This run uses the ASAP7 PDK with modified .lib files. The gates' delay, capacitance and power values were changed, so the results differ from those of the original ASAP7. The other PDK files (.lef, .gds, wire RC) are unchanged.

### config.mk
export PLATFORM = asap7
export DESIGN_NAME = mu_rst_seq
export DESIGN_NICKNAME = d
export VERILOG_FILES = /design/src/rtl/mu_rst_pkg.sv /design/src/rtl/mu_drsync.sv /design/src/rtl/mu_rst_seq.sv
export SDC_FILE = /design/constraint.sdc
export NUM_CORES = 1
export LEC_CHECK = 0
export BUFFER_PORTS_ARGS = -buffer_cell BUFx2_ASAP7_75t_R
export CORE_AREA = 1 1 7 7.2
export CORNER = TC
export CTS_CLUSTER_SIZE = 40
export DETAILED_ROUTE_END_ITERATION = 6
export DIE_AREA = 0 0 8 8.2
export GPL_ROUTABILITY_DRIVEN = 0
export GPL_TIMING_DRIVEN = 0
export PLACE_DENSITY = 0.59
export SLEW_MARGIN = 0
export SYNTH_ARGS = -nofsm -noshare
export SYNTH_HDL_FRONTEND = slang
export SYNTH_SLANG_ARGS = --single-unit
export TC_NLDM_LIB_FILES = /design/modified/asap7sc7p5t_AO_RVT_TT_nldm_211120.lib /design/modified/asap7sc7p5t_INVBUF_RVT_TT_nldm_220122.lib /design/modified/asap7sc7p5t_OA_RVT_TT_nldm_211120.lib /design/modified/asap7sc7p5t_SIMPLE_RVT_TT_nldm_211120.lib /design/modified/asap7sc7p5t_SEQ_RVT_TT_nldm_220123.lib
### constraint.sdc
# times in ps, capacitances in fF
create_clock -name clk -period 220 [get_ports clk]
set_clock_uncertainty 15 [all_clocks]
set_input_delay 11 -clock clk [delete_from_list [all_inputs] [get_ports clk]]
set_output_delay 11 -clock clk [all_outputs]
set_load 2 [all_outputs]
### src/rtl/mu_rst_pkg.sv
// Shared state encoding and width helper for the reset sequencer.
package mu_rst_pkg;

  typedef enum logic [1:0] {
    WAIT_LOCK = 2'd0,
    RELEASE   = 2'd1,
    RUN       = 2'd2,
    HOLD      = 2'd3
  } rst_state_e;

  // Counter width for a given terminal value, never narrower than one bit.
  function automatic int clog2_min1(input int value);
    return (value <= 2) ? 1 : $clog2(value);
  endfunction

endpackage

### src/rtl/mu_drsync.sv
// Two-flop synchronizer with asynchronous active-low clear; used for both
// reset-release synchronization and lock-indication synchronization.
module mu_drsync (
  input  logic clk,
  input  logic nreset,
  input  logic in,
  output logic out
);

  logic s1_q;
  logic s2_q;

  always_ff @(posedge clk or negedge nreset) begin
    if (!nreset) begin
      s1_q <= 1'b0;
      s2_q <= 1'b0;
    end else begin
      s1_q <= in;
      s2_q <= s1_q;
    end
  end

  assign out = s2_q;

endmodule

### src/rtl/mu_rst_seq.sv
// Reset sequencer: filters PLL lock, then releases nrst_out bits one at a time
// with HOLD_CYCLES spacing; lock loss or sw_rst re-asserts everything.
module mu_rst_seq
  import mu_rst_pkg::*;
#(
  parameter int N_OUT       = 4,
  parameter int HOLD_CYCLES = 16,
  parameter int LOCK_FILTER = 8
) (
  input  logic             clk,
  input  logic             nreset,
  input  logic             lock_async,
  input  logic             sw_rst,
  output logic [N_OUT-1:0] nrst_out,
  output logic             ready,
  output logic [1:0]       state_o
);

  localparam int HOLD_W = clog2_min1(HOLD_CYCLES);
  localparam int FILT_W = clog2_min1(LOCK_FILTER + 1);
  localparam int IDX_W  = clog2_min1(N_OUT);

  logic rst_n_s;
  logic lock_s;

  mu_drsync u_rst_sync (
    .clk    (clk),
    .nreset (nreset),
    .in     (1'b1),
    .out    (rst_n_s)
  );

  mu_drsync u_lock_sync (
    .clk    (clk),
    .nreset (rst_n_s),
    .in     (lock_async),
    .out    (lock_s)
  );

  rst_state_e        state_q;
  logic [N_OUT-1:0]  nrst_out_q;
  logic              ready_q;
  logic [HOLD_W-1:0] hold_q;
  logic [FILT_W-1:0] filt_q;
  logic [IDX_W-1:0]  idx_q;

  logic fault;
  logic hold_last;
  logic filt_last;
  logic idx_last;

  assign fault     = !lock_s || sw_rst;
  assign hold_last = (hold_q == HOLD_W'(HOLD_CYCLES - 1));
  assign filt_last = (filt_q == FILT_W'(LOCK_FILTER - 1));
  assign idx_last  = (idx_q == IDX_W'(N_OUT - 1));

  // A fault always beats a release scheduled on the same edge.
  always_ff @(posedge clk or negedge rst_n_s) begin
    if (!rst_n_s) begin
      state_q    <= WAIT_LOCK;
      nrst_out_q <= '0;
      ready_q    <= 1'b0;
    end else begin
      case (state_q)
        WAIT_LOCK: begin
          if (!sw_rst && lock_s && filt_last) state_q <= RELEASE;
        end
        RELEASE: begin
          if (fault) begin
            state_q    <= HOLD;
            nrst_out_q <= '0;
            ready_q    <= 1'b0;
          end else if (hold_last) begin
            nrst_out_q[idx_q] <= 1'b1;
            if (idx_last) begin
              state_q <= RUN;
              ready_q <= 1'b1;
            end
          end
        end
        RUN: begin
          if (fault) begin
            state_q    <= HOLD;
            nrst_out_q <= '0;
            ready_q    <= 1'b0;
          end
        end
        HOLD: begin
          if (!sw_rst && hold_last) state_q <= WAIT_LOCK;
        end
      endcase
    end
  end

  always_ff @(posedge clk or negedge rst_n_s) begin
    if (!rst_n_s) begin
      hold_q <= '0;
      filt_q <= '0;
      idx_q  <= '0;
    end else begin
      case (state_q)
        WAIT_LOCK: begin
          hold_q <= '0;
          idx_q  <= '0;
          if (sw_rst || !lock_s || filt_last) filt_q <= '0;
          else                                filt_q <= filt_q + FILT_W'(1);
        end
        RELEASE: begin
          filt_q <= '0;
          if (fault) begin
            hold_q <= '0;
            idx_q  <= '0;
          end else if (hold_last) begin
            hold_q <= '0;
            idx_q  <= idx_last ? '0 : idx_q + IDX_W'(1);
          end else begin
            hold_q <= hold_q + HOLD_W'(1);
          end
        end
        RUN: begin
          hold_q <= '0;
          filt_q <= '0;
          idx_q  <= '0;
        end
        HOLD: begin
          filt_q <= '0;
          idx_q  <= '0;
          // sw_rst restarts the hold window so it lasts HOLD_CYCLES after the last request.
          if (sw_rst || hold_last) hold_q <= '0;
          else                     hold_q <= hold_q + HOLD_W'(1);
        end
      endcase
    end
  end

  assign nrst_out = nrst_out_q;
  assign ready    = ready_q;
  assign state_o  = state_q;

endmodule

### asap7_excerpts/config.mk
# From asap7/config.mk (excerpt)
# A value set with ?= is a default, which the design's own settings replace.
export DONT_USE_CELLS          = *x1p*_ASAP7* *xp*_ASAP7*
export DONT_USE_CELLS          += SDF* ICG*
export IO_PLACER_H             ?= M4
export IO_PLACER_V             ?= M5
export PLACE_DENSITY ?= 0.60
export MIN_ROUTING_LAYER       ?= M2
export MIN_CLK_ROUTING_LAYER   ?= M4
export MAX_ROUTING_LAYER       ?= M7
### asap7_excerpts/tech.lef
# From asap7/lef/asap7_tech_1x_201209.lef (excerpt)
LAYER M2
  TYPE ROUTING ;
  DIRECTION HORIZONTAL ;
  WIDTH 0.018 ;
  PITCH 0.045 0.036 ;
END M2
LAYER M3
  TYPE ROUTING ;
  DIRECTION VERTICAL ;
  PITCH 0.036 ;
  WIDTH 0.018 ;
END M3
LAYER M4
  TYPE ROUTING ;
  DIRECTION HORIZONTAL ;
  PITCH 0.048 ;
  WIDTH 0.024 ;
END M4
LAYER M5
  TYPE ROUTING ;
  DIRECTION VERTICAL ;
  PITCH 0.048 ;
  WIDTH 0.024 ;
END M5
LAYER M6
  TYPE ROUTING ;
  DIRECTION HORIZONTAL ;
  PITCH 0.064 ;
  WIDTH 0.032 ;
END M6
LAYER M7
  TYPE ROUTING ;
  DIRECTION VERTICAL ;
  PITCH 0.064 ;
  WIDTH 0.032 ;
  TYPE ROUTING ;
  DIRECTION VERTICAL ;
END M7
# From asap7/lef/asap7sc7p5t_28_R_1x_220121a.lef (excerpt)
SITE asap7sc7p5t
  CLASS CORE ;
  SIZE 0.054 BY 0.270 ;
END asap7sc7p5t
### asap7_excerpts/setRC.tcl
# From asap7/setRC.tcl (excerpt)
# kohm/um and fF/um, for estimates until the routed wires are extracted.
set_layer_rc -layer M2 -resistance 4.62311E-02 -capacitance 1.84542E-01
set_layer_rc -layer M3 -resistance 3.63251E-02 -capacitance 1.53955E-01
set_layer_rc -layer M4 -resistance 2.03083E-02 -capacitance 1.89434E-01
set_layer_rc -layer M5 -resistance 1.93005E-02 -capacitance 1.71593E-01
set_layer_rc -layer M6 -resistance 1.18619E-02 -capacitance 1.76146E-01
set_layer_rc -layer M7 -resistance 1.25311E-02 -capacitance 1.47030E-01
set_wire_rc -signal -resistance 3.23151E-02 -capacitance 1.73323E-01
set_wire_rc -clock -resistance 5.13971E-02 -capacitance 1.44549E-01
### asap7_excerpts/modified/cells.lib
/* modified .lib (not the original values) */
/* An excerpt, not the whole library; the values are the modified ones that the flow read. It holds,
   for a selection of cell families, the type with the most instances after synthesis (run 1). It
   also covers part of the worst setup path after synthesis (run 1). Delay tables are given for some
   arcs of that path, cut to the rows and columns near its slews and loads. The other tables are
   samples, cut to their first index points. All files have the units and conditions of the first.
   Everything else is left out. */
/* /design/modified/asap7sc7p5t_AO_RVT_TT_nldm_211120.lib (modified) */
library (asap7sc7p5t_AO_RVT_TT_nldm_211120) {
  delay_model : table_lookup;
  capacitive_load_unit (1,ff);
  leakage_power_unit : "1pW";
  time_unit : "1ps";
  voltage_unit : "1V";
  nom_voltage : 0.7;
  lu_table_template (delay_template_7x7_x1) {
    variable_1 : input_net_transition;
    variable_2 : total_output_net_capacitance;
  }
  cell (AO21x1_ASAP7_75t_R) {
    area : 0.08748;
    leakage_power () {
      value : 141.96;
    }
    pin (Y) {
      direction : output;
      function : "(A1 * A2) + (B)";
      max_capacitance : 46.08;
      timing () {
        related_pin : "A1";
        timing_sense : positive_unate;
        timing_type : combinational;
        cell_rise (delay_template_7x7_x1) {
          index_1 ("5, 10");
          index_2 ("0.72, 1.44, 2.88");
          values ( \
            "14.8091, 17.7157, 22.9974", \
            "15.7931, 18.6983, 23.9752" \
          );
        }
      }
    }
    pin (A1) {
      direction : input;
      capacitance : 0.578266;
      rise_capacitance : 0.578266;
      fall_capacitance : 0.569378;
    }
    pin (A2) {
      direction : input;
      capacitance : 0.592821;
      rise_capacitance : 0.592821;
      fall_capacitance : 0.592394;
    }
    pin (B) {
      direction : input;
      capacitance : 0.593566;
      rise_capacitance : 0.58709;
      fall_capacitance : 0.593566;
    }
  }
}
/* /design/modified/asap7sc7p5t_INVBUF_RVT_TT_nldm_220122.lib (modified) */
library (asap7sc7p5t_INVBUF_RVT_TT_nldm_211120) {
  lu_table_template (delay_template_7x7_x1) {
    variable_1 : input_net_transition;
    variable_2 : total_output_net_capacitance;
  }
  power_lut_template (power_template_7x7_x1) {
    variable_1 : input_transition_time;
    variable_2 : total_output_net_capacitance;
  }
  cell (BUFx2_ASAP7_75t_R) {
    area : 0.0729;
    leakage_power () {
      value : 137.79;
    }
    pin (Y) {
      direction : output;
      function : "A";
      max_capacitance : 92.16;
    }
    pin (A) {
      direction : input;
      capacitance : 0.416738;
      rise_capacitance : 0.416738;
      fall_capacitance : 0.416699;
    }
  }
  cell (BUFx6f_ASAP7_75t_R) {
    area : 0.1458;
    pin (Y) {
      direction : output;
      function : "A";
      max_capacitance : 184.32;
      timing () {
        related_pin : "A";
        timing_sense : positive_unate;
        timing_type : combinational;
        cell_fall (delay_template_7x7_x1) {
          index_1 ("5, 10, 20");
          index_2 ("5.76, 11.52, 23.04");
          values ( \
            "11.2247, 13.5557, 17.7167", \
            "12.3604, 14.6962, 18.8636", \
            "14.5569, 16.893, 21.0504" \
          );
        }
      }
    }
    pin (A) {
      direction : input;
      capacitance : 0.938239;
      rise_capacitance : 0.937318;
      fall_capacitance : 0.938239;
    }
  }
  cell (INVx1_ASAP7_75t_R) {
    area : 0.04374;
    leakage_power () {
      value : 56.2747;
    }
    pin (Y) {
      direction : output;
      function : "!A";
      max_capacitance : 46.08;
      timing () {
        related_pin : "A";
        timing_sense : negative_unate;
        timing_type : combinational;
        cell_rise (delay_template_7x7_x1) {
          index_1 ("5, 10");
          index_2 ("0.72, 1.44");
          values ( \
            "5.38758, 7.67618", \
            "6.7855, 9.0604" \
          );
        }
      }
      internal_power () {
        related_pin : "A";
        rise_power (power_template_7x7_x1) {
          index_1 ("5, 10, 20");
          index_2 ("0.72, 1.44");
          values ( \
            "0.159265, 0.163432", \
            "0.15227, 0.156202", \
            "0.149818, 0.152303" \
          );
        }
      }
    }
    pin (A) {
      direction : input;
      capacitance : 0.51454;
      rise_capacitance : 0.51454;
      fall_capacitance : 0.514307;
    }
  }
}
/* /design/modified/asap7sc7p5t_OA_RVT_TT_nldm_211120.lib (modified) */
library (asap7sc7p5t_OA_RVT_TT_nldm_211120) {
  lu_table_template (delay_template_7x7_x1) {
    variable_1 : input_net_transition;
    variable_2 : total_output_net_capacitance;
  }
  power_lut_template (power_template_7x7_x1) {
    variable_1 : input_transition_time;
    variable_2 : total_output_net_capacitance;
  }
  cell (OAI21x1_ASAP7_75t_R) {
    area : 0.11664;
    leakage_power () {
      value : 168.102;
    }
    pin (Y) {
      direction : output;
      function : "(!A1 * !A2) + (!B)";
      max_capacitance : 46.08;
      timing () {
        related_pin : "A1";
        timing_sense : negative_unate;
        timing_type : combinational;
        cell_rise (delay_template_7x7_x1) {
          index_1 ("5, 10, 20");
          index_2 ("0.72, 1.44");
          values ( \
            "6.50891, 8.30428", \
            "7.46462, 9.27801", \
            "9.44698, 11.3545" \
          );
        }
      }
      internal_power () {
        related_pin : "B";
        when : "(!A1 * A2)";
        rise_power (power_template_7x7_x1) {
          index_1 ("5, 10, 20");
          index_2 ("0.72, 1.44, 2.88");
          values ( \
            "0.523625, 0.529249, 0.538285", \
            "0.508372, 0.518558, 0.52226", \
            "0.501744, 0.504721, 0.516464" \
          );
        }
      }
    }
    pin (A1) {
      direction : input;
      capacitance : 1.22364;
      rise_capacitance : 1.22364;
      fall_capacitance : 1.20676;
    }
    pin (A2) {
      direction : input;
      capacitance : 1.04775;
      rise_capacitance : 1.04775;
      fall_capacitance : 1.04766;
    }
    pin (B) {
      direction : input;
      capacitance : 1.37576;
      rise_capacitance : 1.37341;
      fall_capacitance : 1.37576;
    }
  }
}
/* /design/modified/asap7sc7p5t_SIMPLE_RVT_TT_nldm_211120.lib (modified) */
library (asap7sc7p5t_SIMPLE_RVT_TT_nldm_211120) {
  lu_table_template (delay_template_7x7_x1) {
    variable_1 : input_net_transition;
    variable_2 : total_output_net_capacitance;
  }
  cell (AND3x1_ASAP7_75t_R) {
    area : 0.08748;
    leakage_power () {
      value : 136.026;
    }
    pin (Y) {
      direction : output;
      function : "(A * B * C)";
      max_capacitance : 46.08;
      timing () {
        related_pin : "A";
        timing_sense : positive_unate;
        timing_type : combinational;
        cell_rise (delay_template_7x7_x1) {
          index_1 ("5, 10, 20");
          index_2 ("0.72, 1.44");
          values ( \
            "18.6177, 21.8328", \
            "19.7192, 22.9744", \
            "22.1553, 25.317" \
          );
        }
      }
    }
    pin (A) {
      direction : input;
      capacitance : 0.55437;
      rise_capacitance : 0.553756;
      fall_capacitance : 0.55437;
    }
    pin (B) {
      direction : input;
      capacitance : 0.519834;
      rise_capacitance : 0.519834;
      fall_capacitance : 0.508635;
    }
    pin (C) {
      direction : input;
      capacitance : 0.519153;
      rise_capacitance : 0.519153;
      fall_capacitance : 0.50692;
    }
  }
  cell (NAND2x1_ASAP7_75t_R) {
    area : 0.08748;
    leakage_power () {
      value : 112.22;
    }
    pin (Y) {
      direction : output;
      function : "(!A) + (!B)";
      max_capacitance : 46.08;
    }
    pin (A) {
      direction : input;
      capacitance : 0.762441;
      rise_capacitance : 0.762441;
      fall_capacitance : 0.734558;
    }
    pin (B) {
      direction : input;
      capacitance : 0.762555;
      rise_capacitance : 0.761409;
      fall_capacitance : 0.762555;
    }
  }
  cell (NAND2x2_ASAP7_75t_R) {
    area : 0.1458;
    pin (Y) {
      direction : output;
      function : "(!A) + (!B)";
      max_capacitance : 92.16;
      timing () {
        related_pin : "B";
        timing_sense : negative_unate;
        timing_type : combinational;
        cell_rise (delay_template_7x7_x1) {
          index_1 ("20, 40");
          index_2 ("1.44, 2.88");
          values ( \
            "12.3747, 15.5658", \
            "16.5465, 20.8347" \
          );
        }
      }
    }
    pin (A) {
      direction : input;
      capacitance : 1.47998;
      rise_capacitance : 1.47998;
      fall_capacitance : 1.42261;
    }
    pin (B) {
      direction : input;
      capacitance : 1.57043;
      rise_capacitance : 1.56937;
      fall_capacitance : 1.57043;
    }
  }
  cell (NOR2x1_ASAP7_75t_R) {
    area : 0.08748;
    leakage_power () {
      value : 98.4754;
    }
    pin (Y) {
      direction : output;
      function : "(!A * !B)";
      max_capacitance : 46.08;
      timing () {
        related_pin : "A";
        timing_sense : negative_unate;
        timing_type : combinational;
        cell_rise (delay_template_7x7_x1) {
          index_1 ("5, 10, 20");
          index_2 ("0.72, 1.44");
          values ( \
            "7.31197, 9.52236", \
            "8.49657, 10.7244", \
            "10.3774, 12.8564" \
          );
        }
      }
    }
    pin (A) {
      direction : input;
      capacitance : 0.86117;
      rise_capacitance : 0.828819;
      fall_capacitance : 0.86117;
    }
    pin (B) {
      direction : input;
      capacitance : 0.874775;
      rise_capacitance : 0.874775;
      fall_capacitance : 0.872651;
    }
  }
  cell (OR4x1_ASAP7_75t_R) {
    area : 0.10206;
    leakage_power () {
      value : 77.2794;
    }
    pin (Y) {
      direction : output;
      function : "(A) + (B) + (C) + (D)";
      max_capacitance : 46.08;
    }
    pin (A) {
      direction : input;
      capacitance : 0.494825;
      rise_capacitance : 0.494825;
      fall_capacitance : 0.491773;
    }
    pin (B) {
      direction : input;
      capacitance : 0.45804;
      rise_capacitance : 0.449091;
      fall_capacitance : 0.45804;
    }
    pin (C) {
      direction : input;
      capacitance : 0.454655;
      rise_capacitance : 0.445734;
      fall_capacitance : 0.454655;
    }
    pin (D) {
      direction : input;
      capacitance : 0.470803;
      rise_capacitance : 0.460477;
      fall_capacitance : 0.470803;
    }
  }
  cell (OR5x1_ASAP7_75t_R) {
    area : 0.11664;
    pin (Y) {
      direction : output;
      function : "(A) + (B) + (C) + (D) + (E)";
      max_capacitance : 46.08;
      timing () {
        related_pin : "D";
        timing_sense : positive_unate;
        timing_type : combinational;
        cell_fall (delay_template_7x7_x1) {
          index_1 ("5, 10");
          index_2 ("0.72, 1.44, 2.88, 5.76");
          values ( \
            "41.5624, 45.7667, 52.5407, 63.5701", \
            "42.6181, 46.8437, 53.5899, 64.6344" \
          );
        }
      }
    }
    pin (A) {
      direction : input;
      capacitance : 0.428829;
      rise_capacitance : 0.428829;
      fall_capacitance : 0.427697;
    }
    pin (B) {
      direction : input;
      capacitance : 0.389824;
      rise_capacitance : 0.380269;
      fall_capacitance : 0.389824;
    }
    pin (C) {
      direction : input;
      capacitance : 0.388445;
      rise_capacitance : 0.378617;
      fall_capacitance : 0.388445;
    }
    pin (D) {
      direction : input;
      capacitance : 0.388968;
      rise_capacitance : 0.379344;
      fall_capacitance : 0.388968;
    }
    pin (E) {
      direction : input;
      capacitance : 0.419934;
      rise_capacitance : 0.409612;
      fall_capacitance : 0.419934;
    }
  }
  cell (TIEHIx1_ASAP7_75t_R) {
    area : 0.04374;
    leakage_power () {
      value : 0.89437;
    }
    pin (H) {
      direction : output;
      function : "1";
    }
  }
  cell (XOR2x2_ASAP7_75t_R) {
    area : 0.16038;
    leakage_power () {
      value : 181.864;
    }
    pin (Y) {
      direction : output;
      function : "(A * !B) + (!A * B)";
      max_capacitance : 92.16;
      timing () {
        related_pin : "A";
        timing_sense : positive_unate;
        timing_type : combinational;
        when : "!B";
        cell_rise (delay_template_7x7_x1) {
          index_1 ("5, 10, 20");
          index_2 ("1.44, 2.88, 5.76");
          values ( \
            "19.4857, 22.7904, 28.4541", \
            "20.5062, 23.8086, 29.4722", \
            "22.3982, 25.6853, 31.3291" \
          );
        }
      }
    }
    pin (A) {
      direction : input;
      capacitance : 0.90242;
      rise_capacitance : 0.822364;
      fall_capacitance : 0.90242;
    }
    pin (B) {
      direction : input;
      capacitance : 0.95259;
      rise_capacitance : 0.95259;
      fall_capacitance : 0.94505;
    }
  }
}
/* /design/modified/asap7sc7p5t_SEQ_RVT_TT_nldm_220123.lib (modified) */
library (asap7sc7p5t_SEQ_RVT_TT_nldm_220123) {
  lu_table_template (delay_template_7x7) {
    variable_1 : input_net_transition;
    variable_2 : total_output_net_capacitance;
  }
  power_lut_template (passive_power_template_7x1) {
    variable_1 : input_transition_time;
  }
  cell (DFFASRHQNx1_ASAP7_75t_R) {
    area : 0.37908;
    leakage_power () {
      value : 317.411;
    }
    pin (QN) {
      direction : output;
      function : "IQN";
      max_capacitance : 46.08;
      timing () {
        related_pin : "CLK";
        timing_sense : non_unate;
        timing_type : rising_edge;
        cell_fall (delay_template_7x7) {
          index_1 ("5, 10");
          index_2 ("1.44, 2.88, 5.76, 11.52");
          values ( \
            "54.645, 63.1831, 75.8066, 96.1244", \
            "56.2664, 64.8087, 77.432, 97.7544" \
          );
        }
      }
    }
    pin (CLK) {
      direction : input;
      capacitance : 0.527705;
      rise_capacitance : 0.527705;
      fall_capacitance : 0.525649;
      internal_power () {
        when : "(!D * !RESETN * !SETN * !QN)";
        rise_power (passive_power_template_7x1) {
          index_1 ("5, 10");
          values ( \
            "0.499316, 0.493882" \
          );
        }
      }
    }
    pin (D) {
      direction : input;
      capacitance : 0.640314;
      rise_capacitance : 0.640314;
      fall_capacitance : 0.636981;
    }
    pin (RESETN) {
      direction : input;
      capacitance : 0.843361;
      rise_capacitance : 0.843361;
      fall_capacitance : 0.840549;
    }
    pin (SETN) {
      direction : input;
      capacitance : 1.23057;
      rise_capacitance : 1.22805;
      fall_capacitance : 1.23057;
    }
    ff (IQN,IQNN) {
      clear : "!SETN";
      clocked_on : "CLK";
      next_state : "!D";
      preset : "!RESETN";
    }
  }
}
# results with the modified .lib
### After elaboration in Yosys (flattened, before gate mapping)

Index checks and enable logic that the tools add are counted.
Widths: inputs -> output; s select.

| word-level totals | value |
|---|---|
| bits of input ports | 4 |
| output and inout port bits | 7 |
| bits in registers | 21 |

| operators by class | value |
|---|---|
| muxes and demuxes | 28 |
| bitwise operators | 1 |
| reductions and logical operators | 17 |
| equality and inequality tests | 11 |
| add/subtract/negate cells | 3 |
| magnitude comparators | 2 |

Operator list:

| operator | count |
|---|---|
| $mux 4 | 7 |
| $mux 2 | 9 |
| $pmux 4 s2 | 2 |
| $pmux 4 s3 | 1 |
| $add 4x1->4 const B | 2 |
| $pmux 2 s4 | 1 |
| $eq 2x2->1 const B | 3 |
| $ne 2x2->1 const B | 3 |
| $ne 3x3->1 const B | 2 |
| $reduce_or 3->1 | 2 |
| $mux 1 | 5 |
| $reduce_and 5->1 | 1 |
| $eq 4x3->1 const B | 1 |
| $eq 4x4->1 const B | 1 |
| $logic_and 1x1->1 | 4 |
| $or 4x4->4 | 1 |
| $pmux 2 s2 | 1 |
| $reduce_and 4->1 | 1 |
| $logic_or 1x1->1 | 3 |
| $lt 2x3->1 const B | 1 |
| $reduce_and 3->1 | 1 |
| $add 2x1->2 const B | 1 |
| $demux 1 s2 | 1 |
| $eq 2x1->1 const B | 1 |
| 6 further kinds | 7 |

### Depth between registers and ports, before layout

Gate-level depths: netlist (run 1).

| depth | value |
|---|---|
| depth after elaboration | 8 |
| gate-level depth with buffers | 5 |

### Hierarchy

Synthesis (run 1) repeated with hierarchy kept, for this count alone.

| unflattened totals | value |
|---|---|
| cells, all modules | 94 |
| area, all modules | 14.478 um^2 |

Modules (own cells, without submodules):

| module | cells an instance | instances | area an instance (um^2) |
|---|---|---|---|
| mu_rst_seq | 84 | 1 | 12.524 |
| mu_drsync | 5 | 2 | 0.977 |

### Worst setup path after synthesis (run 1)

Ideal clock, no wire load.

| path | value |
|---|---|
| path type | register to register |
| start point | reg hold_q[1] |
| end point | reg nrst_out_q[0], in the netlist nrst_out[0] |
| cell stages (with the launch flop) | 5 |
| setup time | 17.9 ps |
| period minus slack after synthesis | 208.4 ps |
| data required time | 187.1 ps |
| arrival time | 175.5 ps |
| setup slack | 11.6 ps |
| cell sequence | DFFASRHQNx1 > OR4x1 > BUFx6f > OR5x1 > NAND2x2 |

| between the ends | value |
|---|---|
| cells in the longest elaborated chain, start to end | 3 |

Ends and longest elaborated chain:

| element | RTL line | text |
|---|---|---|
| from (decl) | mu_rst_seq.sv:43 | `logic [HOLD_W-1:0] hold_q;` |
| from (signal assigned) | mu_rst_seq.sv:117 | `hold_q <= hold_q + HOLD_W'(1);` |
| from (signal assigned) | mu_rst_seq.sv:130 | `else hold_q <= hold_q + HOLD_W'(1);` |
| $eq 4x4->1 | mu_rst_seq.sv:53 | `assign hold_last = (hold_q == HOLD_W'(HOLD_CYCLES - 1));` |
| $ne 3x3->1 (no line) | - |  |
| $reduce_and 3->1 (no line) | - |  |
| to (signal assigned) | mu_rst_seq.sv:61 | `nrst_out_q <= '0;` |
| to (signal assigned) | mu_rst_seq.sv:71 | `nrst_out_q <= '0;` |
| to (signal, indexed assignment) | mu_rst_seq.sv:74 | `nrst_out_q[idx_q] <= 1'b1;` |
| to (decl) | mu_rst_seq.sv:41 | `logic [N_OUT-1:0] nrst_out_q;` |

Every way passes these cells.
A chain may end at the register's enable or synchronous reset.

### Worst setup path after layout (run 1)

Ends and elaborated chain as after synthesis.

### Use of the excerpt's cells after synthesis (run 1)

Instances and area:

| cell type | count | area (um^2) |
|---|---|---|
| DFFASRHQNx1 | 21 | 7.961 |
| INVx1 | 12 | 0.525 |
| OAI21x1 | 7 | 0.816 |
| NAND2x1 | 6 | 0.525 |
| AO21x1 | 5 | 0.437 |
| OR4x1 | 4 | 0.408 |
| AND3x1 | 4 | 0.350 |
| BUFx2 | 4 | 0.292 |
| XOR2x2 | 2 | 0.321 |
| BUFx6f | 2 | 0.292 |
| OR5x1 | 2 | 0.233 |
| NOR2x1 | 2 | 0.175 |
| NAND2x2 | 1 | 0.146 |
| TIEHIx1 | 1 | 0.044 |
| types not in the excerpt (13) | 22 | 2.537 |
| all cells | 95 | 15.061 |

### Slew, load and delay along the worst setup path after synthesis (run 1)

Ideal clock, no wire load.

| launch | value |
|---|---|
| path type | register to register |
| clock arrival at the launching flip-flop | 0.0 ps |

Arc by arc:

| cell type | pins | edge in and out | input transition (ps) | load (fF) | arc delay (ps) |
|---|---|---|---|---|---|
| DFFASRHQNx1 | CLK -> QN | rise -> fall | 0.0 | 3.30 | 63.4 |
| OR4x1 | C -> Y | fall -> fall | 38.4 | 0.94 | 40.8 |
| BUFx6f | A -> Y | fall -> fall | 14.7 | 6.40 | 13.7 |
| OR5x1 | D -> Y | fall -> fall | 7.5 | 1.57 | 46.9 |
| NAND2x2 | B -> Y | fall -> rise | 21.0 | 0.64 | 10.8 |

| end of the path | value |
|---|---|
| arrival time | 175.5 ps |
| data required time | 187.1 ps |
| setup slack | 11.6 ps |

# results with the modified .lib
==> qor.yml, run 1 <==
drt:
  wl_per_cell_um: 1.27
  num_vias: 993
  wl_um: 238
  drc: 0
  drt_pass1_iterations: 2
  drtIter0Drc: 28
  ant_nets: 0
  vias_per_cell: 5.31
layout:
  final_common_cell: "BUFx2"
  final_cells: 187
  fillers: 204
  areaGrowthSynthToFinish_pct: 27.8
  drive_above_1_share_pct: 32.9
  diodes: 0
  final_cell_mix: "29 x BUFx2, 22 x TIEHIx1, 21 x DFFASRHQNx1"
  nNetsFinal: 148
yosys:
  synthAdderAreaFrac_pct: 0
  synth_compound_area_share_pct: 16.2
  yosysWarningCount: 1
  synth_comb_area_leader: "simple AND/OR/NAND/NOR gates"
  synth-xor-area-share_pct: 3.19
  synth_area_um2: 15.1
  synthCells: 95
  ys_seq_area_share_pct: 52.9
  synth_simple_gate_area_share_pct: 19.7
  synth_area_leaders: "DFFASRHQNx1 53%, OAI21x1 5.4%, INVx1 3.5%, NAND2x1 3.5%, AO21x1 2.9%"
  ys_ff_latch: 21
  synth_largest_area_cell: "DFFASRHQNx1"
  syn_area_per_cell_um2: 0.159
  synthDominantCellAreaShare_pct: 52.9
  synth.distinct_cells: 27
timing:
  relSlewSlack_pct: 56.5
  grt_setup_unrepaired: "no"
  setup_tns_ps: 0
  period_share_pct: 98.6
  clock.fmax_ghz: 4.61
  worstMarginPinSlew_ps: 139
  drv_slew: 0
  min_period_ps: 217
  setup_viol: 0
  finalHoldViolations: 0
floorplan:
  die-height_um: 8.20
  die_area_um2: 65.6
  fp-row-count: 22
  coreArea_um2: 35.3
  die_w_um: 8
  io-pin-count: 11
  initial_core_util_pct: 42.7
global_route:
  grt.overflow.total: 0
  grt_pass1_wl_um: 411
  grt_max_degree: 20
  grtUsageTotal_pct: 4.84
  grt_pass1_vias: 939
clock_tree:
  cts.sinks: 21
  clk_path_buf_depth: 2
  htreeDepth: 1
  cts_buffers: 3
  clk_pin_slew_worst_paths_ps: 25
  cts_root_buf: "BUFx2"
  clk_latency_ps: 29
  cts_tree: "built"
  cts_resized: 0
placed_design:
  dp.cells: 169
  portBuffers: 9
  dp_hpwl_um: 172
pwr:
  p_leak_nw: 14.9
  powerDensity_nw_per_um2: 12700
  peakVddDrop_v: 0.00314
critical_path:
  crit_required_ps: 219
  crit_path_start_kind: "flop"
  path_class: "flop to flop"
  cp_max_fo: 9
  cp-end-kind: "flop"
  cp.arrival_ps: 215
outcome:
  status: "completed"
min_path:
  hp-class: "input pin to asynchronous set/reset pin"
job:
  drv_cap: 0
[routing by layer]
| layer | wire length, um | GRT usage, % | part of all wire [%] | vias up |
|---|---|---|---|---|
| M7 | 0 | 0 | 0 | - |
| M6 | 0 | 0 | 0 | 0 |
| M5 | 6 | 1.72 | 2.5 | 0 |
| M4 | 10 | 1.11 | 4.2 | 8 |
| M3 | 121 | 10.3 | 51 | 33 |
| M2 | 99 | 10.4 | 42 | 557 |
| M1 | - | - | - | 395 |
[where the power goes]
part | internal [mW] | leakage [nW] | total, mW | switching [mW]
combinational | 0.0141 | 10.6 | 0.0258 | 0.0117
clock | 0.0220 | 0.291 | 0.0595 | 0.0375
sequential | 0.157 | 3.99 | 0.159 | 0.00224
total | 0.193 | 14.9 | 0.244 | 0.0514
[synthesized netlist by cell type]
master	n
DFFASRHQNx1	21
INVx1	12
OAI21x1	7
NAND2x1	6
AO21x1	5
AND3x1	4
BUFx2	4
OR4x1	4
AND2x2	3
OR3x1	3
AND4x1	2
AND5x1	2
BUFx6f	2
NOR2x1	2
OA21x2	2
OAI22x1	2
OR2x2	2
OR5x1	2
XOR2x2	2
AOI211x1	1
AOI22x1	1
INVx2	1
NAND2x2	1
OA22x2	1
OA31x2	1
TIEHIx1	1
XNOR2x2	1
[timing repair]
action	CTS	global route
setup endpoints to repair	0	1
hold buffers	13	0
hold endpoints to repair	13	0
setup buffers	0	1
[per-stage QoR]
| step | total power, mW | hold slack, ps | utilization, % | area (um2) | worst slack (ps) |
|---|---|---|---|---|---|
| global placement | 0.183 | -15.3 | 50.8 | 17.9 | 6.98 |
| finish | 0.244 | 2.15 | 54.5 | 19.2 | 3.18 |
| floorplan | 0.180 | -23.9 | - | 16.0 | 11.6 |
| CTS | 0.245 | 1.15 | 54.3 | 19.2 | 0.923 |
| global route | 0.250 | 1.68 | 54.5 | 19.2 | 0.369 |
| detailed placement | 0.184 | -15.1 | 50.8 | 17.9 | 5.80 |
[path summary, 6_finish.rpt]
check / slack, ps / to / depth (start not counted) / startpoint
worst min register to register: 27 / u_lock_sync.out$_DFF_PN0_ / 1 / u_lock_sync.s1_q$_DFF_PN0_
min in group clk: 4 / filt_q[1]$_DFF_PN0_ / 4 / sw_rst
worst max-delay path: 3 / nrst_out[0]$_DFFE_PN0P_ / 4 / hold_q[1]$_DFF_PN0_
max in group asynchronous: 107 / nrst_out[1]$_DFFE_PN0P_ / 1 / u_rst_sync.out$_DFF_PN0_
worst min-delay path: 2 / u_rst_sync.out$_DFF_PN0_ / 7 / nreset
worst max register to register: 3 / nrst_out[0]$_DFFE_PN0P_ / 4 / hold_q[1]$_DFF_PN0_
[worst max-delay path: stages (launching register included)]
cell         delay (ps)
DFFASRHQNx1          70
OR4x1                41
BUFx6f               14
OR5x1                48
NAND2x2              11
[sequential cells by signal, indices dropped and copies added (netlist names)]
name              count
filt_q                4
hold_q                4
nrst_out              4
idx_q                 2
state_o               2
ready                 1
u_lock_sync.out       1
u_lock_sync.s1_q      1
u_rst_sync.out        1
u_rst_sync.s1_q       1
[cells by family after synthesis]
group,count (synthesis)
flip-flops,21
other,1
XOR/XNOR,3
AND/OR/NAND/NOR,31
AO/OA/AOI/OAI,20
buffers and inverters,19
[final cells by class]
cell class | count | area (um2) | share of cell area (%)
repair buffers | 23 | 1.69 | 8.79
flip-flops and latches | 21 | 7.96 | 41.4
inverters | 13 | 0.583 | 3.03
clock buffers | 3 | 0.219 | 1.14
plain buffers | 6 | 0.583 | 3.03
tie cells | 22 | 0.962 | 5.00
well taps | 44 | 1.28 | 6.67
clock inverters | 1 | 0.0729 | 0.379
multi-input cells | 54 | 5.89 | 30.6
Power figures use the tool's default switching activity.
==> run 2: changes to the inputs <==
--- a/config.mk
+++ b/config.mk
@@ -7,12 +7,12 @@
 export LEC_CHECK = 0
 export BUFFER_PORTS_ARGS = -buffer_cell BUFx2_ASAP7_75t_R
-export CORE_AREA = 1 1 7 7.2
+export CORE_AREA = 1 1 6.3 6.5
 export CORNER = TC
 export CTS_CLUSTER_SIZE = 40
 export DETAILED_ROUTE_END_ITERATION = 6
-export DIE_AREA = 0 0 8 8.2
+export DIE_AREA = 0 0 7.3 7.5
 export GPL_ROUTABILITY_DRIVEN = 0
 export GPL_TIMING_DRIVEN = 0
-export PLACE_DENSITY = 0.59
+export PLACE_DENSITY = 0.73
 export SLEW_MARGIN = 0
 export SYNTH_ARGS = -nofsm -noshare
--- a/constraint.sdc
+++ b/constraint.sdc
@@ -4,3 +4,3 @@
 set_input_delay 11 -clock clk [delete_from_list [all_inputs] [get_ports clk]]
 set_output_delay 11 -clock clk [all_outputs]
-set_load 2 [all_outputs]
+set_load 0.5 [all_outputs]
# results with the modified .lib
==> run 2 against run 1 <==
Total power decreased by 1.6%; combinational power barely moved; fmax is 0.90% higher; highest routed layer unchanged; die area decreased by 17%; first-iteration DRC count is 7.1% lower; routed wire length down 5.0%.
==> qor.yml, run 2 (synthesis gave the netlist of run 1 again) <==
timing:
  setup_tns_ps: 0  # unchanged
  drv_slew: 0  # unchanged
  grt_setup_unrepaired: "no"
  worstMarginPinSlew_ps: 136  # -3.55 ps
  clock.fmax_ghz: 4.65  # +0.90%
  relSlewSlack_pct: 57.6  # +1.1 points
  min_period_ps: 215  # -1.94 ps
  period_share_pct: 97.7  # -0.88 points
  setup_viol: 0  # unchanged
  finalHoldViolations: 0  # unchanged
clock_tree:
  htreeDepth: 1  # unchanged
  clk_latency_ps: 28  # about the same
  clk_pin_slew_worst_paths_ps: 24  # about the same
  clk_path_buf_depth: 2  # unchanged
  cts_root_buf: "BUFx2"
  cts_buffers: 3  # unchanged
  cts_tree: "built"
  cts_resized: 0  # unchanged
  cts.sinks: 21  # unchanged
drt:
  drt_pass1_iterations: 2  # unchanged
  vias_per_cell: 5.39  # +1.6%
  num_vias: 987  # -0.60%
  drc: 0  # unchanged
  drtIter0Drc: 26  # -7.1%
  ant_nets: 0  # unchanged
  wl_per_cell_um: 1.23  # -3.0%
  wl_um: 226  # -5.0%
layout:
  final_cell_mix: "29 x BUFx2, 22 x TIEHIx1, 21 x DFFASRHQNx1"
  final_area_um2: 19.1  # -0.76%
  final_common_cell: "BUFx2"
  final_cells: 183  # -2.1%
  nNetsFinal: 148  # unchanged
  areaGrowthSynthToFinish_pct: 26.8
  drive_above_1_share_pct: 32.2  # -0.70 points
  diodes: 0  # unchanged
floorplan:
  fp-row-count: 20  # -9.1%
  die_w_um: 7.30  # -8.8%
  die_area_um2: 54.8  # -17%
  die-height_um: 7.50  # -8.5%
  initial_core_util_pct: 53.2  # +11 points
  coreArea_um2: 28.3  # -20%
  io-pin-count: 11  # unchanged
global_route:
  grtUsageTotal_pct: 5.51  # +0.67 points
  grt.overflow.total: 0  # unchanged
  grt_max_degree: 20  # unchanged
  grt_pass1_vias: 922  # -1.8%
  grt_pass1_wl_um: 392  # -4.6%
pwr:
  p_leak_nw: 14.9  # -0.38%
  powerDensity_nw_per_um2: 12600  # -0.84%
  power_mw: 0.240  # -1.6%
  peakVddDrop_v: 0.00705  # +120%
placed_design:
  dp_hpwl_um: 163  # -5.3%
  placed_area_um2: 17.8  # -0.65%
  portBuffers: 9  # unchanged
  dp.cells: 165  # -2.4%
critical_path:
  cp_max_fo: 9  # unchanged
  cp-end-kind: "flop"
  crit_required_ps: 218  # about the same
  crit_path_start_kind: "flop"
  crit_start: "hold_q[1]$_DFF_PN0_"
  cp.arrival_ps: 213  # -3 ps
  path_class: "flop to flop"
  rr_worst_depth: 4  # unchanged
  r2r_end: "nrst_out[0]$_DFFE_PN0P_"
  regToRegStartpoint: "hold_q[1]$_DFF_PN0_"
  reg2reg_slack_ps: 5  # +2 ps
min_path:
  hp-class: "input pin to asynchronous set/reset pin"
outcome:
  status: "completed"
job:
  drv_cap: 0  # unchanged
-- run 2: changes by cell type in the layout (fill, tap and decap cells not counted) --
cell / delta
INVx1: +1
INVx3: -1
-- run 2: routing by layer --
layer  routed length (um)  up-vias  share of wire (%)  track usage, %
M1                      -      395                  -               -
M2                     85      535                 38            12.7
M3                    115       52                 51            11.0
M4                     23        5                 10            1.74
M5                      3        0                1.3            1.60
M6                      0        0                  0               0
M7                      0        -                  0               0
-- run 2: what timing repair did --
action                                 4_1_cts  5_1_grt
setup buffers                                0        1
setup endpoints to repair                    0        1
hold buffers                                13        0
endpoints found under the hold margin       11        0
-- run 2: critical path: stages, from the launching register on --
cell         delay (ps)
DFFASRHQNx1          70
OR4x1                41
BUFx6f               14
OR5x1                47
NAND2x2              11
-- run 2: how the worst max path moves through the flow --
stage                              end  slack, ps  cells after the start
2_1_floorplan  nrst_out[0]$_DFFE_PN0P_         12                      4
3_3_place_gp   nrst_out[0]$_DFFE_PN0P_          8                      4
3_5_place_dp   nrst_out[0]$_DFFE_PN0P_          7                      4
4_1_cts        nrst_out[0]$_DFFE_PN0P_          3                      4
5_1_grt        nrst_out[0]$_DFFE_PN0P_          3                      4
6_report       nrst_out[0]$_DFFE_PN0P_          5                      4
-- run 2: area by class of cell --
class,instances,area [um2]
fill,158,9.19
sequential,21,7.96
multi-input combinational,54,5.89
timing repair buffer,23,1.69
tap,40,1.17
tie,22,0.962
buffer,6,0.583
inverter,13,0.583
clock buffer,3,0.219
clock inverter,1,0.0437
-- run 2: metrics by stage --
stage	hold slack [ps]	setup slack (ps)	utilization (%)
floorplan	-23.9	11.6	-
global placement	-15.3	7.70	62.9
detailed placement	-15.2	7.25	62.9
CTS	2.54	2.81	67.2
global route	3.34	2.92	67.5
finish	3.54	5.12	67.5
-- run 2: report_power, final --
part           internal (mW)  switching (mW)  leakage (nW)
clock network         0.0207          0.0351         0.235
logic                 0.0141          0.0114          10.6
registers              0.157         0.00222          3.99
==> run 3: changes to the inputs <==
- CORE_AREA: 1 1 6.3 6.5 -> 1 1 6.2 6.4
- DIE_AREA: 0 0 7.3 7.5 -> 0 0 7.2 7.4
- PLACE_DENSITY: 0.73 -> 0.76
- SYNTH_HIERARCHICAL: not set -> 1
- SYNTH_MINIMUM_KEEP_SIZE: not set -> 0
# results with the modified .lib
==> run 3 against run 2 <==
Clock power rose by 8.1%; synthesized cell count is 1.1% lower; routed wire length is 3.1% higher; sequential share of layout area up 0.71 points; critical path type unchanged.
==> qor.yml, run 3 <==
yosys:
  synthTopCellsByCount: "21 x DFFASRHQNx1, 13 x INVx1, 9 x NAND2x1"
  yosysWarningCount: 34  # +33
  syn_area_per_cell_um2: 0.154  # -2.8%
  synth_largest_area_cell: "DFFASRHQNx1"
  ys_ff_latch: 21  # unchanged
  ys_seq_area_share_pct: 55.0  # +2.1 points
  synth_area_leaders: "DFFASRHQNx1 55%, NAND2x1 5.4%, INVx1 3.9%, AO32x1 3.2%, AND2x2 3.0%"
  yosysMostFrequentCell: "DFFASRHQNx1"
  ys_async_sr_fraction_pct: 100  # unchanged
  synthCells: 94  # -1.1%
  synth_area_um2: 14.5  # -3.9%
  synth.distinct_cells: 24  # -11%
  synth_top_flop_cell: "DFFASRHQNx1"
  synthDominantCellAreaShare_pct: 55.0  # +2.1 points
floorplan:
  io-pin-count: 11  # unchanged
  die-height_um: 7.40  # -1.3%
  die_w_um: 7.20  # -1.4%
  die_area_um2: 53.3  # -2.7%
  fp-row-count: 19  # -5.0%
  initial_core_util_pct: 55.0  # +1.8 points
  coreArea_um2: 26.3  # -7.0%
timing:
  worst_slack_ps: 6.80  # +1.68 ps
  clock.fmax_ghz: 4.69  # +0.79%
  setup_tns_ps: 0  # unchanged
  setup_viol: 0  # unchanged
  relSlewSlack_pct: 87.9  # +30 points
  grt_setup_unrepaired: "no"
  period_share_pct: 96.9  # -0.77 points
  min_period_ps: 213  # -1.68 ps
  finalHoldViolations: 0  # unchanged
  drv_slew: 0  # unchanged
  worstMarginPinSlew_ps: 38.7  # -97.0 ps
clock_tree:
  clk_pin_slew_worst_paths_ps: 27  # +3 ps
  cts_tree: "built"
  clk_latency_ps: 30  # +2 ps
  clk_path_buf_depth: 2  # unchanged
  cts_buffers: 3  # unchanged
  cts_root_buf: "BUFx2"
  cts_resized: 0  # unchanged
  cts.sinks: 21  # unchanged
  htreeDepth: 1  # unchanged
critical_path:
  cp_num_buf_inv: 1  # unchanged
  crit_path_start_kind: "flop"
  rr_worst_depth: 4  # unchanged
  cp.arrival_ps: 211  # -2 ps
  cp_max_fo: 4  # -5
  critPathMaxStageDelay_ps: 60  # -10 ps
  crit_start: "hold_q[2]$_DFF_PN0_"
  path_class: "flop to flop"
  crit_required_ps: 218  # about the same
  regToRegStartpoint: "hold_q[2]$_DFF_PN0_"
  path_cells: "OR4x1 > BUFx3 > OR5x2 > NAND2x1"
  r2r_end: "nrst_out[0]$_DFFE_PN0P_"
  reg2reg_slack_ps: 7  # +2 ps
  cp_slowest_cell: "DFFASRHQNx1"
  cp-end-kind: "flop"
  critPathTopFamily: "simple AND/OR/NAND/NOR gates"
pwr:
  p_leak_nw: 13.6  # -8.4%
  powerDensity_nw_per_um2: 20000  # +59%
  peakVddDrop_v: 0.0121  # +71%
layout:
  areaGrowthSynthToFinish_pct: 29.7
  final_cells: 183  # unchanged
  final_common_cell: "BUFx2"
  fillers: 140  # -11%
  nNetsFinal: 150  # +1.4%
  drive_above_1_share_pct: 37.9  # +5.8 points
  post-route-util_pct: 71.4  # +3.8 points
  multiInputGateArea_um2: 5.18  # -12%
  final_cell_mix: "27 x BUFx2, 22 x TIEHIx1, 21 x DFFASRHQNx1"
  register_area_um2: 7.96  # unchanged
  diodes: 0  # unchanged
drt:
  ant_nets: 0  # unchanged
  drt_pass1_iterations: 2  # unchanged
  drc: 0  # unchanged
  wl_per_cell_um: 1.27  # +3.1%
  num_vias: 973  # -1.4%
  m4_length_um: 17  # -26%
  drtIter0Drc: 23  # -12%
  wl_um: 233  # +3.1%
  drt-m2-wl_um: 87  # +2.4%
  route.m3.wl_um: 120  # +4.3%
  vias_per_cell: 5.32  # -1.4%
outcome:
  status: "completed"
global_route:
  grt_pass1_vias: 948  # +2.8%
  grt.overflow.total: 0  # unchanged
  grt_max_degree: 20  # unchanged
  grt_pass1_wl_um: 393  # +0.26%
  grtUsageTotal_pct: 5.91  # +0.40 points
placed_design:
  portBuffers: 10  # +1
  dp_hpwl_um: 165  # +1.4%
  place_ws_ps: -24.0  # -31.2 ps
  dp.cells: 161  # -2.4%
min_path:
  hp-class: "input pin to asynchronous set/reset pin"
job:
  drv_cap: 0  # unchanged
## run 3: cell types whose count changed after synthesis, sizes merged, moves of 3 or more
cell | previous run | this run
BUF | 6 | 3
OR4 | 4 | 1
AO32 | 0 | 4
INV | 13 | 17
OAI21 | 7 | 2
## run 3: power breakdown
part	switching, mW	internal [mW]
Sequential	0.00512	0.169
Clock	0.0383	0.0220
Combinational	0.0601	0.0811
## run 3: cell type report
| type | count | share of cell area [%] |
|---|---|---|
| plain buffers | 2 | 0.776 |
| clock buffers | 3 | 1.16 |
| clock inverters | 1 | 0.388 |
| inverters | 17 | 4.89 |
| multi-input cells | 50 | 27.6 |
| flip-flops and latches | 21 | 42.4 |
| well taps | 38 | 5.90 |
| tie cells | 22 | 5.12 |
| repair buffers | 29 | 11.8 |
## run 3: how the worst max path moves through the flow
stage                                   end  slack [ps]  depth (start not counted)
floorplan            state_o[0]$_DFFE_PN0P_         -13                          5
global placement     state_o[0]$_DFFE_PN0P_         -23                          5
global route        nrst_out[0]$_DFFE_PN0P_           3                          4
detailed placement   state_o[0]$_DFFE_PN0P_         -24                          5
finish              nrst_out[0]$_DFFE_PN0P_           7                          4
CTS                  state_o[0]$_DFFE_PN0P_           3                          5
## run 3: logic make-up after synthesis
logic type / share of synthesized area (%)
AND/OR/NAND/NOR: 21.6
flip-flops: 55.0
buffers and inverters: 8.36
AO/OA/AOI/OAI: 9.77
XOR/XNOR: 4.43
other: 0.906
## run 3: routing by layer
layer  global-route usage [%]  part of all wire [%]  up-vias
M7                          0                     0        -
M4                       1.84                   7.3        9
M3                       12.9                    52       39
M6                          0                     0        0
M5                       2.18                   3.0        0
M2                       12.0                    37      534
M1                          -                     -      391
## run 3: worst reg2reg max path, stage by stage (launching register included)
cell         delay [ps]
DFFASRHQNx1          60
OR4x1                44
BUFx3                15
OR5x2                49
NAND2x1              13
## run 3: per-stage QoR
step | area, um2 | hold WS [ps] | total power, mW
3_5_place_dp | 17.1 | -15.1 | 0.322
4_1_cts | 18.7 | 1.72 | 0.390
3_3_place_gp | 17.1 | -15.3 | 0.321
2_1_floorplan | 15.3 | -23.9 | 0.304
5_1_grt | 18.8 | 1.31 | 0.387
6_report | 18.8 | 1.03 | 0.376
## run 3: repair_timing
action,in CTS,in global routing
pin swaps,1,4
gates cloned,0,0
hold buffers,12,0
setup endpoints to repair,7,1
endpoints found under the hold margin,7,0
setup buffers,5,2
